$ cat config.mk
export PLATFORM = asap7
export DESIGN_NAME = button_event_arbiter
export DESIGN_NICKNAME = d
export VERILOG_FILES = /design/src/rtl/button_event_arbiter.sv
export SDC_FILE = /design/constraint.sdc
export NUM_CORES = 1
export LEC_CHECK = 0
export BUFFER_PORTS_ARGS = -buffer_cell BUFx4_ASAP7_75t_R
export CAP_MARGIN = 10
export CORE_MARGIN = 1
export CORE_UTILIZATION = 50
export CORNER = TC
export CTS_CLUSTER_DIAMETER = 20
export DETAILED_ROUTE_END_ITERATION = 10
export GPL_ROUTABILITY_DRIVEN = 0
export PLACE_DENSITY = 0.67
export SKIP_LAST_GASP = 1
export SLEW_MARGIN = 20
export SYNTH_ARGS = -nofsm -noshare
export SYNTH_HDL_FRONTEND = slang
export SYNTH_SLANG_ARGS = --single-unit
$ cat constraint.sdc
# times in ps, capacitances in fF
create_clock -name clk -period 390 [get_ports clk]
set_clock_uncertainty 10 [all_clocks]
set_input_delay 78 -clock clk [delete_from_list [all_inputs] [get_ports clk]]
set_output_delay 78 -clock clk [all_outputs]
set_load 10 [all_outputs]
$ cat src/rtl/button_event_arbiter.sv
// Round-robin arbiter that queues debounced button presses as event codes in a show-ahead FIFO.
// Optional sticky coalesced-press flag is compiled in with `define BTN_OVERFLOW_FLAG_EN.
module button_event_arbiter #(
  parameter int N_BTN  = 4,
  parameter int CODE_W = 2,
  parameter int DEPTH  = 4
) (
  input  logic                       clk,
  input  logic                       rst,
  input  logic [N_BTN-1:0]           btn_pulse,
  output logic                       evt_valid,
  output logic [CODE_W-1:0]          evt_code,
  input  logic                       evt_ready,
  output logic [$clog2(DEPTH):0]     fifo_count,
  output logic                       overflow
);
  localparam int AW = $clog2(DEPTH);

  logic [N_BTN-1:0]  pending_q, pending_d;
  logic [CODE_W-1:0] rr_ptr_q, rr_ptr_d;
  logic [AW-1:0]     wr_ptr_q, rd_ptr_q;
  logic [AW:0]       count_q, count_d;
  logic [CODE_W-1:0] mem_q [DEPTH];

  logic              full, pop, gnt_vld;
  logic [CODE_W-1:0] gnt_idx;
  logic [N_BTN-1:0]  gnt_oh;
  int                j;

  assign full = (count_q == (AW+1)'(DEPTH));
  assign pop  = (count_q != '0) && evt_ready;

  // First pending button at or after rr_ptr, wrapping; a full FIFO blocks the grant even if popping.
  always_comb begin
    gnt_vld = 1'b0;
    gnt_idx = '0;
    gnt_oh  = '0;
    j       = 0;
    for (int k = 0; k < N_BTN; k++) begin
      j = int'(rr_ptr_q) + k;
      if (j >= N_BTN) j = j - N_BTN;
      if (!gnt_vld && !full && pending_q[j]) begin
        gnt_vld   = 1'b1;
        gnt_idx   = CODE_W'(j);
        gnt_oh[j] = 1'b1;
      end
    end
  end

  // A pulse on the granted button re-arms its pending bit as a fresh event.
  assign pending_d = (pending_q & ~gnt_oh) | btn_pulse;
  assign rr_ptr_d  = (gnt_idx == CODE_W'(N_BTN-1)) ? '0 : gnt_idx + 1'b1;

  always_comb begin
    count_d = count_q;
    if (gnt_vld && !pop)      count_d = count_q + 1'b1;
    else if (!gnt_vld && pop) count_d = count_q - 1'b1;
  end

  always_ff @(posedge clk or posedge rst) begin
    if (rst) begin
      pending_q <= '0;
      rr_ptr_q  <= '0;
      wr_ptr_q  <= '0;
      rd_ptr_q  <= '0;
      count_q   <= '0;
    end else begin
      pending_q <= pending_d;
      count_q   <= count_d;
      if (gnt_vld) begin
        rr_ptr_q <= rr_ptr_d;
        wr_ptr_q <= wr_ptr_q + 1'b1;
      end
      if (pop) rd_ptr_q <= rd_ptr_q + 1'b1;
    end
  end

  always_ff @(posedge clk) begin
    if (gnt_vld) mem_q[wr_ptr_q] <= gnt_idx;
  end

  assign evt_valid  = (count_q != '0);
  assign evt_code   = evt_valid ? mem_q[rd_ptr_q] : '0;
  assign fifo_count = count_q;

`ifdef BTN_OVERFLOW_FLAG_EN
  logic overflow_q;
  logic coalesce;
  // A press on a button still waiting for its grant folds into the existing event.
  assign coalesce = |(btn_pulse & pending_q & ~gnt_oh);
  always_ff @(posedge clk or posedge rst) begin
    if (rst)           overflow_q <= 1'b0;
    else if (coalesce) overflow_q <= 1'b1;
  end
  assign overflow = overflow_q;
`else
  assign overflow = 1'b0;
`endif
endmodule

# Yosys cells after proc, flatten, opt, wreduce, memory -nomap -nowiden

Memories as Yosys holds them, arrays and structs flattened.
Index checks and enable logic that the tools add are counted.

Bits in registers: 13
Bits in latches: 0
Memory bits (writable): 8
Bits in read-only memories: 0
Memories: 1

Memories:

| memory | words | width | read ports | clocked after memory_dff | write ports | line | RTL |
|---|---|---|---|---|---|---|---|
| mem_q  | 4     | 2     | 1          | 0                        | 1           | 23   | `logic [CODE_W-1:0] mem_q [DEPTH];` |

Add/sub/neg operators: 12
Multiply operators: 0
Divide/modulo/power cells: 0
Order comparisons: 12
Eq/ne operators: 2
Shifts and indexed selects: 0
Muxes and demuxes: 42
Bitwise operators: 6
Reductions and logical operators: 22

Operator list:

| kind                                                                           | count |
|---|---|
| 32-bit by 1-bit >= comparator with 1-bit output (second input constant)        | 4 |
| 32-bit by 4-bit less-than comparator with 1-bit output (second input constant) | 4 |
| 32-bit two-way mux                                                             | 4 |
| 1-bit two-way mux                                                              | 18 |
| 4-bit two-way mux                                                              | 4 |
| 4-bit OR                                                                       | 4 |
| 1-bit logical AND                                                              | 14 |
| 2-bit two-way mux                                                              | 6 |
| 3-bit by 3-bit subtractor with 4-bit output (second input constant)            | 3 |
| 3-bit >= comparator (second input constant)                                    | 3 |
| 1-bit binary-select mux with 2-bit select                                      | 4 |
| 1-bit demux with 2-bit select                                                  | 4 |
| 2-bit by 1-bit adder with 2-bit output (second input constant)                 | 3 |
| 2-bit by 2-bit adder with 3-bit output (second input constant)                 | 2 |
| 1-bit zero test                                                                | 6 |
| 3-bit two-way mux                                                              | 2 |
| 4-bit AND                                                                      | 1 |
| 4-bit inverter                                                                 | 1 |
| 2-bit by 3-bit subtractor with 4-bit output (second input constant)            | 1 |
| 2-bit by 1-bit adder with 3-bit output (second input constant)                 | 1 |
| 3-bit by 1-bit adder with 3-bit output (second input constant)                 | 1 |
| 3-bit equality test (second input constant)                                    | 1 |
| 2-bit by 3-bit >= comparator with 1-bit output (second input constant)         | 1 |
| 3-bit nonzero test                                                             | 1 |
| 3 further kinds                                                                | 3 |

# Logic depth before layout (Yosys ltp)

Gate-level depths: netlist of the first run.

Word-level depth: 23
Gate-level depth with buffers: 11

# Least setup slack after synthesis of the first run

Ideal clock, no wire load.

Path type: reg2out
From: register count_q[2] (netlist: fifo_count[2])
To: output evt_code[0]
Data arrival time: 255.9 ps
Required time: 302.0 ps
Path slack: 46.1 ps
Stages on the path, launching flop included: 5
Cell sequence: DFFASRHQNx1 -> INVx1 -> OR2x2 -> BUFx2 -> OA21x2

Longest elaborated chain between the ends: 2

Ends and longest elaborated chain:

| element                | line | RTL |
|---|---|---|
| from (decl)            | 22   | `logic [AW:0] count_q, count_d;` |
| from (signal assigned) | 69   | `count_q <= count_d;` |
| 3-bit nonzero test     | 82   | `assign evt_valid = (count_q != '0);` |
| via evt_valid          | 11   | `output logic evt_valid,` |
| 2-bit two-way mux      | 83   | `assign evt_code = evt_valid ? mem_q[rd_ptr_q] : '0;` |
| to (decl)              | 12   | `output logic [CODE_W-1:0] evt_code,` |

The timed path passes the listed nets, and every way through them passes these cells.

# Worst setup path in the final report of the first run

From: register rr_ptr_q[0]
To: memory mem_q[1][1]

Longest elaborated chain between the ends: 21
Elaborated cells between the ends (all ways): 47
Classes of those cells: add/sub (7); order compare (4); mux (26); reduce/logical (10)

Ends and longest elaborated chain:

| element                                                                                                              | line | RTL |
|---|---|---|
| from (decl)                                                                                                          | 20   | `logic [CODE_W-1:0] rr_ptr_q, rr_ptr_d;` |
| from (signal assigned)                                                                                               | 71   | `rr_ptr_q <= rr_ptr_d;` |
| 2-bit by 3-bit subtractor with 4-bit output / 2-bit by 3-bit >= comparator with 1-bit output (equally long branches) | 41   | `if (j >= N_BTN) j = j - N_BTN;` |
| 32-bit two-way mux                                                                                                   | 41   |  |
| 1-bit binary-select mux with 2-bit select                                                                            | 42   | `if (!gnt_vld && !full && pending_q[j]) begin` |
| 1-bit two-way mux (implied by the code) (2 in series)                                                                | 42   |  |
| 1-bit logical AND                                                                                                    | 42   |  |
| 1-bit two-way mux                                                                                                    | 42   |  |
| 1-bit zero test                                                                                                      | 42   |  |
| 1-bit logical AND (2 in series)                                                                                      | 42   |  |
| 1-bit two-way mux                                                                                                    | 42   |  |
| 1-bit zero test                                                                                                      | 42   |  |
| 1-bit logical AND (2 in series)                                                                                      | 42   |  |
| 1-bit two-way mux                                                                                                    | 42   |  |
| 1-bit zero test                                                                                                      | 42   |  |
| 1-bit logical AND (2 in series)                                                                                      | 42   |  |
| 1-bit two-way mux                                                                                                    | 42   |  |
| 1-bit two-way mux                                                                                                    | 79   | `if (gnt_vld) mem_q[wr_ptr_q] <= gnt_idx;` |
| 1-bit two-way mux (implied by the code)                                                                              | 79   |  |
| to (decl)                                                                                                            | 23   |  |

Several ways; a longest one is shown, not always the timed one. The select of a mux whose other input is x is not followed.

==> results of run 1 <==
## layout by cell type (no fill, tap or decap)
cell and count:
NAND2x1_ASAP7_75t_R 17, OR3x1_ASAP7_75t_R 6, TIELOx1_ASAP7_75t_R 1, OR2x2_ASAP7_75t_R 5
BUFx2_ASAP7_75t_R 3, AO32x1_ASAP7_75t_R 3, AOI211x1_ASAP7_75t_R 2, AND2x4_ASAP7_75t_R 1
NOR3x1_ASAP7_75t_R 1, AND2x2_ASAP7_75t_R 7, BUFx10_ASAP7_75t_R 1, XNOR2x2_ASAP7_75t_R 7
AO21x2_ASAP7_75t_R 2, XOR2x2_ASAP7_75t_R 2, TIEHIx1_ASAP7_75t_R 13, NOR2x1_ASAP7_75t_R 8
AO21x1_ASAP7_75t_R 13, AO22x1_ASAP7_75t_R 2, AO211x2_ASAP7_75t_R 2, AO31x2_ASAP7_75t_R 2
OA211x2_ASAP7_75t_R 8, BUFx3_ASAP7_75t_R 8, AND3x1_ASAP7_75t_R 10, OAI22x1_ASAP7_75t_R 1
BUFx4_ASAP7_75t_R 12, INVx1_ASAP7_75t_R 20, DFFHQNx1_ASAP7_75t_R 8, OA21x2_ASAP7_75t_R 15
AND4x1_ASAP7_75t_R 2, DFFASRHQNx1_ASAP7_75t_R 13, OAI21x1_ASAP7_75t_R 2, OR4x1_ASAP7_75t_R 1
## per-layer routing
| layer | track usage, % | vias up |
|---|---|---|
| M7 | 0 | - |
| M6 | 0 | 0 |
| M5 | 1.482 | 0 |
| M4 | 1.688 | 7 |
| M3 | 13.26 | 74 |
| M2 | 15.77 | 877 |
| M1 | - | 619 |
## stage by stage
step	std cells	hold slack (ps)	utilization (%)	cell area (um^2)	setup slack, ps
6_report	246	34.40	59.19	25.27	33.19
4_1_cts	246	33.12	59.19	25.27	34.51
3_5_place_dp	242	56.08	58.20	24.84	39.56
2_1_floorplan	186	54.30	-	22.70	46.15
5_1_grt	246	31.27	59.19	25.27	20.50
3_3_place_gp	242	55.97	58.20	24.84	45.49
## worst max-delay path: cells and delay by family, from the launching register on
family                 cells  cell delay (ps)
AOI/OAI and AO/OA          6              235
buffers and inverters      1               36
DFF                        1               76
## cell families (layout without fill, tap and decap cells)
kind of cell | count (synthesis) | after routing | synth area share [%]
compound gates | 52 | 52 | 27.42
buf+inv | 32 | 44 | 9.270
xor+xnor | 9 | 9 | 6.509
flops | 21 | 21 | 32.74
other cells | 2 | 14 | 0.3945
simple gates | 58 | 58 | 23.67
## worst max path at each step
| stage | start | endpoint | slack [ps] |
|---|---|---|---|
| after floorplan | fifo_count[2] | evt_code[0] | 46 |
| after global placement | rr_ptr_q[0] | mem_q[3][1] | 45 |
| after detailed placement | rr_ptr_q[0] | mem_q[3][1] | 40 |
| after CTS | rr_ptr_q[0] | mem_q[1][1] | 35 |
| after global routing | rr_ptr_q[0] | mem_q[1][0] | 21 |
| final | rr_ptr_q[0] | mem_q[1][1] | 33 |
## flip-flops by register name (all words and copies together), names as in the netlist
signal      flops
rr_ptr_q        2
rd_ptr_q        2
mem_q           8
wr_ptr_q        2
fifo_count      3
pending_q       4
## layout make-up
class	instances	area share, %
inverter	20	3.462
sequential	21	28.74
timing repair buffer	20	7.617
multi-input combinational	119	50.55
tie	14	2.424
clock buffer	4	1.673
tap	48	5.540
==> results.md, run 1 <==
Setup path:
- The required time at the worst-slack endpoint is 429 ps.
- The number of cells on the worst reg-to-reg path is 7.
- The worst register-to-register path ends at mem_q[1][1].
- By instance count, the cell type seen most on the critical path is AO21x1_ASAP7_75t_R.
- The slowest stage of the critical path is the DFFASRHQNx1_ASAP7_75t_R cell.
- The launch instance of the worst register-to-register path is rr_ptr_q[0].
- The signal on the critical path passes through INVx1 -> OA211x2 -> AO21x1 -> AO32x1 -> AO21x1 -> OA21x2 -> AO21x2.
- In this run the worst path has a maximum fanout of 8.
- The start-to-end type of the worst setup path is register to register.
- Setup slack on the worst reg-to-reg path comes out at around 33 ps.
- For this run, the slowest stage of the critical path takes between 70 and 80 ps.
- The arrival time at the worst endpoint is 396 ps.
- The worst setup path is launched from a register.
- STA classifies the critical path endpoint as a register.

Status:
- The run finished with clean final reports.

Yosys:
- The post-synthesis cell type with the largest combined area is DFFASRHQNx1_ASAP7_75t_R.
- The async set-or-reset flop fraction in the synthesized netlist is roughly three fifths.
- Of the synthesized area, sequential elements account for between 30% and 40%.
- The synthesized netlist cell count is approximately 170.
- After synthesis, the most frequently instantiated cells are 20 x INVx1_ASAP7_75t_R, 17 x NAND2x1_ASAP7_75t_R, 15 x OA21x2_ASAP7_75t_R, 13 x AO21x1_ASAP7_75t_R, 13 x DFFASRHQNx1_ASAP7_75t_R.
- By area the synthesized netlist is led by DFFASRHQNx1_ASAP7_75t_R 22%, DFFHQNx1_ASAP7_75t_R 11%, OA21x2_ASAP7_75t_R 6.9%.
- The dominant synthesized flop cell is DFFASRHQNx1_ASAP7_75t_R.
- The fraction of post-synthesis cell area in the top cell type by area is approximately 22%.
- The post-synthesis cell area is between 20 and 25 um^2.
- The average cell area after synthesis is ~0.13 um^2.
- For this run, the number of Yosys warnings is 1.
- The most frequent cell after synthesis is INVx1_ASAP7_75t_R.
- Counting flops and latches in the post-synthesis netlist gives 21.
- The unique cell type count in the Yosys netlist is 31.

Min path:
- The path with the worst hold slack has its endpoint at pending_q[3].
- The class of the worst hold path is input port to register.
- Along the worst hold path, the cell count comes to 2.
- The startpoint of the lowest-slack hold path is btn_pulse[3].

Clock tree:
- The number of setup buffers added after CTS is 0.
- The root buffer cell chosen for the clock tree is BUFx2_ASAP7_75t_R.
- The clock sink count is 21.
- In this run, CTS created clock tree buffers numbering 3.
- Gates resized during post-CTS repair numbered 0.
- The later-pin clock latency in the skew report is between 40 and 50 ps.
- The quantity of hold-fixing buffers added after cts is 0.
- The clock transition at the registers of the reported paths is 37 ps.
- The longest clock path from root to sink contains 2 buffers.
- CTS built an H-tree with a depth of 1.
- The CTS tree is built.

Route:
- The count of unresolved DRC violations after routing is 0.
- The total via count after detailed routing is roughly 1600.
- In this run the remaining antenna-violating nets after routing total 0.
- The first detailed-routing pass ran for 4 iterations.
- The detailed-route wire length is a little under 400 um.
- In this run the top signal layer used is M5.
- For this block, wires on M2 add up to roughly 160 um.
- After detailed routing, the average wire length per cell comes to between 1.5 and 2 um.
- The sum of M3 wire segment lengths after detailed routing is 187 um.
- Using the TritonRoute via totals, the vias-per-cell ratio works out to 6.411.
- The routed wire length on M4 is approximately 30 um.
- The detailed router's first-iteration violation count is 27.

Global route:
- The first global-routing pass estimated ~660 um of wire.
- The total overflow left after global routing is 0.
- For this run, the total global-route usage over all layers was measured as under 10%.
- The largest net degree at the start of global routing is 14.
- The via count of the first global-routing pass came to roughly 1500.

Timing:
- The worst-case headroom to the max-slew limit is between 60 and 70%.
- The achievable clock frequency is ~2800 MHz.
- The worst path uses between 90% and 100% of the clock period.
- The minimum clock period after layout is between 300 and 400 ps.
- The total count of hold-check failures in the final report is 0.
- The max-slew violation count is 0.
- In the final timing run, aggregate negative setup slack is 0 ps.
- At the pin with the least slew margin, the transition time is around 110 ps.
- Setup violations remaining at the end of the flow were counted as 0.
- Setup repair after global routing left no endpoint under its margin.

Place:
- The number of I/O port buffers is 12.
- The detailed-placement wirelength estimate is between 300 and 400 um.

Die:
- The standard-cell row count is 24.
- The total area inside the core boundary comes to 42.69 um^2.
- In this run the vertical extent of the chip is 8.659 um.
- The die covers between 70 and 80 um^2.
- Once the floorplan was initialized, standard cells occupied 51.95% of the core.
- The die width is between 8 and 9 um.
- The number of placed I/O pins is 14.

Final layout:
- Registers take 7.261 um^2.
- The layout net count is 206.
- The repair_antennas step left the layout with diodes totalling 0.
- The post-route netlist has 37.88% of its cells at a drive strength greater than 1.
- The count of fill cells added during filler insertion is 258.
- The footprint of the multi-input gates is 12.77 um^2.
- The area growth from synthesis to layout is 13.94%.

Run:
- The number of max-cap violations is 0.
Power of run 1 is not shown: default switching activity piles up to over one toggle a cycle in this logic, so the estimate is an artifact.
==> run 2, diff against run 1 <==
--- a/config.mk
+++ b/config.mk
@@ -10,6 +10,7 @@
 export CORE_MARGIN = 1
 export CORE_UTILIZATION = 50
 export CORNER = TC
+export CTS_BUF_LIST = BUFx2_ASAP7_75t_R
 export CTS_CLUSTER_DIAMETER = 20
 export DETAILED_ROUTE_END_ITERATION = 10
 export GPL_ROUTABILITY_DRIVEN = 0
==> run 2 against run 1 <==
Against the previous run:
- via count up 0.25%
- final cell count unchanged
- hold slack worse by 0.50 ps
- maximum frequency about the same
- worst setup slack worse by 0.25 ps
- largest cell class unchanged
- global-route usage unchanged
- clock-buffer cell count down 1
- non-clock buffer count unchanged
- final area down 0.58%
- register-to-register slack about the same
==> results.md, run 2 (synthesized netlist as in run 1, its figures left out) <==
Clock tree:
- The number of setup buffers added after CTS is 0.
- After clock tree synthesis, the clock-pin slew on the worst setup and hold paths is around 38 ps.
- The CTS tree is built.
- The depth of the CTS H-tree is 1.
- For the worst-skew pair, the clock arrives at the later sink with an insertion delay of around 48 ps.
- The total CTS buffers is 3.
- The post-cts gate resize count is 0.
- The number of hold buffers added after CTS was 0.
- The cell chosen for the clock root is BUFx2_ASAP7_75t_R.
- The tree built by TritonCTS fans out to 21 sinks.
- In this run the deepest clock path goes through 2 buffers.

Timing:
- The total count of hold-check failures in the final report is 0.
- For the pin with the worst max-slew slack, the measured transition is approximately 110 ps.
- The worst-case headroom to the max-slew limit is 65.01%.
- The achievable clock frequency is between 2000 and 3000 MHz.
- Setup repair after global routing left no endpoint under its margin.
- The minimum clock period after layout is ~360 ps.
- Adding up every negative setup slack in the final design gives 0 ps.
- Setup violations remaining at the end of the flow were counted as 0.
- The max-slew violation count is 0.
- The share of the clock period used by the worst path is roughly 92%.

Die:
- In this run the count of I/O pins placed on the die edge is 14.
- The die span in y is 8.659 um.
- The area of the core is 42.69 um^2.
- The floorplan step defined a die boundary enclosing 74.98 um^2.
- The initial standard-cell utilization of the core is between 50% and 60%.
- The standard-cell row count is 24.
- The die is just under 9 um wide.

Run:
- The number of max-cap violations is 0.

Setup path:
- The worst setup path is launched from a register.
- The required time at the worst-slack endpoint is about 430 ps.
- The end of the critical path is mem_q[1][1].
- The capturing element type of the critical path is a register.
- The launch instance of the worst register-to-register path is rr_ptr_q[0].
- The depth of the worst register-to-register path is 7.
- The slack of the worst reg-to-reg path is between 30 and 40 ps.
- In this run the critical register-to-register path is captured at mem_q[1][1].
- The startpoint of the most critical setup path is rr_ptr_q[0].
- The start-to-end type of the worst setup path is register to register.
- In this run the worst path has a maximum fanout of 8.
- The arrival time at the worst endpoint is 397 ps.

Place:
- The placed instances occupy a cell area of 24.84 um^2.
- The detailed-placement wirelength estimate is between 300 and 400 um.
- Buffers placed on the I/O ports in this run total 12.

Final layout:
- The layout net count is 206.
- The flip-flop count of the largest register after layout is 8.
- After routing the design area is ~25 um^2.
- The count of fill cells added during filler insertion is roughly 260.
- The top cell types in the final layout, fill and taps aside, are 20 x INVx1_ASAP7_75t_R, 17 x NAND2x1_ASAP7_75t_R, 15 x OA21x2_ASAP7_75t_R.
- The register with the most flip-flops in the final layout is mem_q.
- Compared with the post-synthesis result, the final layout area differs by 13.28%.
- The post-route netlist has between 30% and 40% of its cells at a drive strength greater than 1.
- 0 antenna diodes ended up in the layout.
- The library cell used most frequently in the layout, excluding fill and tap cells, is INVx1_ASAP7_75t_R.

Route:
- The routed wire length on M4 is between 20 and 30 um.
- The detailed router's first-iteration violation count is 27.
- The wire length on M2 is 165 um.
- The number of nets with antenna violations after routing is 0.
- The total via count after detailed routing is 1581.
- The vias per cell is 6.427.
- Before antenna repair, the detailed router went through 2 iterations.
- The count of unresolved DRC violations after routing is 0.
- The routed wirelength normalized by instance count is 1.577 um.
- For this block, the routed nets add up to between 300 and 400 um of wire.
- Summed over all nets, wire length on M3 after detailed routing comes to 187 um.

Min path:
- The path class of the tightest hold or removal check is input port to register.

Status:
- The flow ran to the end, and the final reports show no timing, DRC or antenna violations.

Global route:
- The wire length of the first global-routing pass is about 660 um.
- The via count of the first global-routing pass is between 1000 and 1500.
- In the global route stage, overall resource usage came out at 6.669%.
- The overflow left after global routing is 0.
- Entering global routing, the biggest net connects 14 pins.
## run 2: changes by cell type in the layout (fill, tap and decap cells not counted)
cell and change:
BUFx10_ASAP7_75t_R -1, INVx2_ASAP7_75t_R +1
## run 2: routing by layer
layer  track usage [%]  share of wire (%)  up-vias
M1                   -                  -      619
M2               15.87                 43      880
M3               13.18                 48       75
M4               1.688                7.5        7
M5               1.482                1.3        0
M6                   0                  0        0
M7                   0                  0        -
## run 2: cell type report
type                            count  area (um^2)  share of cell area [%]
Clock buffer                        3       0.2187                  0.8706
Tap cell                           48        1.400                   5.572
Timing Repair Buffer               20        1.925                   7.661
Tie cell                           14       0.6124                   2.438
Inverter                           20       0.8748                   3.482
Multi-Input combinational cell    119        12.77                   50.84
Sequential cell                    21        7.261                   28.90
Clock inverter                      1      0.05832                  0.2322
## run 2: stage by stage
| step | hold WS (ps) | cells | worst slack [ps] | utilization, % |
|---|---|---|---|---|
| finish | 33.91 | 246 | 32.94 | 58.85 |
| global route | 31.36 | 246 | 20.40 | 58.85 |
| CTS | 33.22 | 246 | 34.53 | 58.85 |
| detailed placement | 56.08 | 242 | 39.56 | 58.20 |
| global placement | 55.97 | 242 | 45.49 | 58.20 |
| floorplan | 54.30 | 186 | 46.15 | - |
## run 2: worst min-delay path by stage
| stage | start | slack [ps] | cells past startpoint | endpoint |
|---|---|---|---|---|
| CTS | btn_pulse[3] | 33 | 2 | pending_q[3] |
| detailed placement | mem_q[2][1] | 56 | 2 | mem_q[2][1] |
| global route | btn_pulse[3] | 31 | 2 | pending_q[3] |
| floorplan | mem_q[2][0] | 54 | 2 | mem_q[2][0] |
| global placement | mem_q[2][1] | 56 | 2 | mem_q[2][1] |
| finish | btn_pulse[3] | 34 | 2 | pending_q[3] |
## run 2: worst max-delay path, stage by stage, from the launching register on
cell                     delay, ps
DFFASRHQNx1_ASAP7_75t_R         76
INVx1_ASAP7_75t_R               36
OA211x2_ASAP7_75t_R             42
AO21x1_ASAP7_75t_R              36
AO32x1_ASAP7_75t_R              51
AO21x1_ASAP7_75t_R              47
OA21x2_ASAP7_75t_R              34
AO21x2_ASAP7_75t_R              24
Power of run 2 is left out for the same reason.
==> run 3, diff against run 2 <==
--- a/config.mk
+++ b/config.mk
@@ -10,7 +10,7 @@
 export CORE_MARGIN = 1
 export CORE_UTILIZATION = 50
 export CORNER = TC
-export CTS_BUF_LIST = BUFx2_ASAP7_75t_R
+export CTS_BUF_LIST = BUFx16f_ASAP7_75t_R
 export CTS_CLUSTER_DIAMETER = 20
 export DETAILED_ROUTE_END_ITERATION = 10
 export GPL_ROUTABILITY_DRIVEN = 0
==> run 3 against run 2 <==
Against the previous run:
- final area increased by 3.0%
- core utilization increased by 1.7 points
- final cell count unchanged
- maximum frequency increased by 0.77%
- sequential share of layout area decreased by 0.83 points
- non-clock buffer count unchanged
==> results.md, run 3 (synthesized netlist as in run 1, its figures left out) <==
Clock tree:
- The number of setup buffers added after CTS is 0.
- The CTS tree is built.
- The post-cts gate resize count is 0.
- The clock transition at the registers of the reported paths is roughly 11 ps.
- The cell sitting at the root of the clock tree is a BUFx16f_ASAP7_75t_R.
- The clock sink count is 21.
- The total CTS buffers is 3.
- The clock passes through at most 2 buffers.
- The quantity of hold-fixing buffers added after cts is 0.
- The depth of the CTS H-tree is 1.
- The later-pin clock latency in the skew report is 36 ps.

Setup path:
- STA classifies the critical path endpoint as a register.
- Data arrives at the worst endpoint at 377 ps.
- The required time at the worst-slack endpoint is 413 ps.
- The launching element type of the critical path is a register.
- The start-to-end type of the worst setup path is register to register.
- Along the worst path, the maximum fanout reaches 8.

Global route:
- After global routing the overflow that remains totals 0.
- For this run, the total global-route usage over all layers was measured as ~6.7%.
- The first global-routing pass estimated between 600 and 700 um of wire.
- The largest net degree at the start of global routing is 14.
- The via count of the first global-routing pass is ~1500.

Final layout:
- Of the cells placed in the final design, the portion with a size suffix greater than 1 is 37.88%.
- The area growth from synthesis to layout is 16.63%.
- The commonest non-fill, non-tap cell in the layout is INVx1_ASAP7_75t_R.
- The layout net count is around 210.
- The repair_antennas step left the layout with diodes totalling 0.
- The register with the most flip-flops in the layout has 8 of them.
- In the layout the commonest cells are 20 x INVx1_ASAP7_75t_R, 17 x NAND2x1_ASAP7_75t_R, 15 x OA21x2_ASAP7_75t_R.
- The register with the most flip-flops in the final layout is mem_q.

Status:
- The run finished with clean final reports.

Die:
- The initial standard-cell utilization of the core is 51.95%.
- 14 I/O pins were placed.
- The full die area is 74.98 um^2.
- The die is about 8.7 um wide.
- The area of the core is about 43 um^2.
- The die span in y is roughly 8.7 um.
- After floorplanning, the core was divided into 24 placement rows.

Timing:
- At the pin with the least slew margin, the transition time is between 100 and 150 ps.
- The achievable clock frequency is roughly 2800 MHz.
- Setup repair after global routing left no endpoint under its margin.
- Setup total negative slack on the finished layout was measured at 0 ps.
- The share of the clock period used by the worst path is around nine tenths.
- The total count of hold-check failures in the final report is 0.
- The setup-violating endpoint count in the final report is 0.
- In this run the tightest slew margin relative to its limit is between 60% and 70%.
- The clock period could shrink to between 300 and 400 ps.
- The max-slew violation count is 0.

Route:
- Once detail routing completed, the nets flagged for antenna violations numbered 0.
- The first TritonRoute pass finished after 2 iterations.
- For this run, design rule violations remaining after detail routing come to 0.
- The routed layout has around 1600 vias.
- The detailed-route wire length is approximately 390 um.
- In the routed layout, each cell is associated on average with a via count of 6.398.
- The first routing iteration left 27 violations.
- The routed wirelength normalized by instance count is between 1.5 and 2 um.

Min path:
- The tightest min-delay check is of the input port to register type.

Place:
- The detailed-placement wirelength estimate is roughly 300 um.
- The number of I/O port buffers is 12.

Run:
- The number of max-cap violations is 0.
run 3: cell count changes in the layout (fill, tap and decap cells not counted):
cell / previous run / this run
BUFx16f_ASAP7_75t_R: 0 / 3
BUFx2_ASAP7_75t_R: 3 / 0
run 3: cell type report:
type,instances,area [um^2]
well taps,48,1.400
tie cells,14,0.6124
clock buffers,3,0.9623
multi-input cells,119,12.77
flip-flops and latches,21,7.261
repair buffers,20,1.925
inverters,20,0.8748
clock inverters,1,0.05832
fillers,248,16.83
run 3: metrics by stage:
| stage | utilization [%] | cell area, um^2 | worst slack [ps] | std cells | hold WS [ps] |
|---|---|---|---|---|---|
| global placement | 58.20 | 24.84 | 45.49 | 242 | 55.97 |
| floorplan | - | 22.70 | 46.15 | 186 | 54.30 |
| global route | 60.59 | 25.86 | 22.97 | 246 | 53.82 |
| CTS | 60.59 | 25.86 | 37.16 | 246 | 54.61 |
| detailed placement | 58.20 | 24.84 | 39.56 | 242 | 56.08 |
| finish | 60.59 | 25.86 | 35.67 | 246 | 54.82 |
run 3: worst paths after layout:
kind	start	to	slack, ps	cells past startpoint
min	btn_pulse[3]	pending_q[3]	55	2
max in group asynchronous	rst	pending_q[2]	283	2
min reg2reg	mem_q[2][1]	mem_q[2][1]	57	2
max reg2reg	rr_ptr_q[0]	mem_q[1][1]	36	7
max	rr_ptr_q[0]	mem_q[1][1]	36	7
min in group asynchronous	rst	pending_q[0]	65	2
run 3: critical path, stage by stage (launching register included):
cell	delay, ps
DFFASRHQNx1_ASAP7_75t_R	68
INVx1_ASAP7_75t_R	36
OA211x2_ASAP7_75t_R	42
AO21x1_ASAP7_75t_R	36
AO32x1_ASAP7_75t_R	51
AO21x1_ASAP7_75t_R	47
OA21x2_ASAP7_75t_R	34
AO21x2_ASAP7_75t_R	25
run 3: routing by layer:
layer  up-vias  track usage (%)  wire length [um]
M4           5            1.688                30
M7           -                0                 0
M6           0                0                 0
M2         876            15.87               163
M3          74            13.34               188
M5           0            1.311                 5
M1         619                -                 -
Power of run 3 is left out for the same reason.
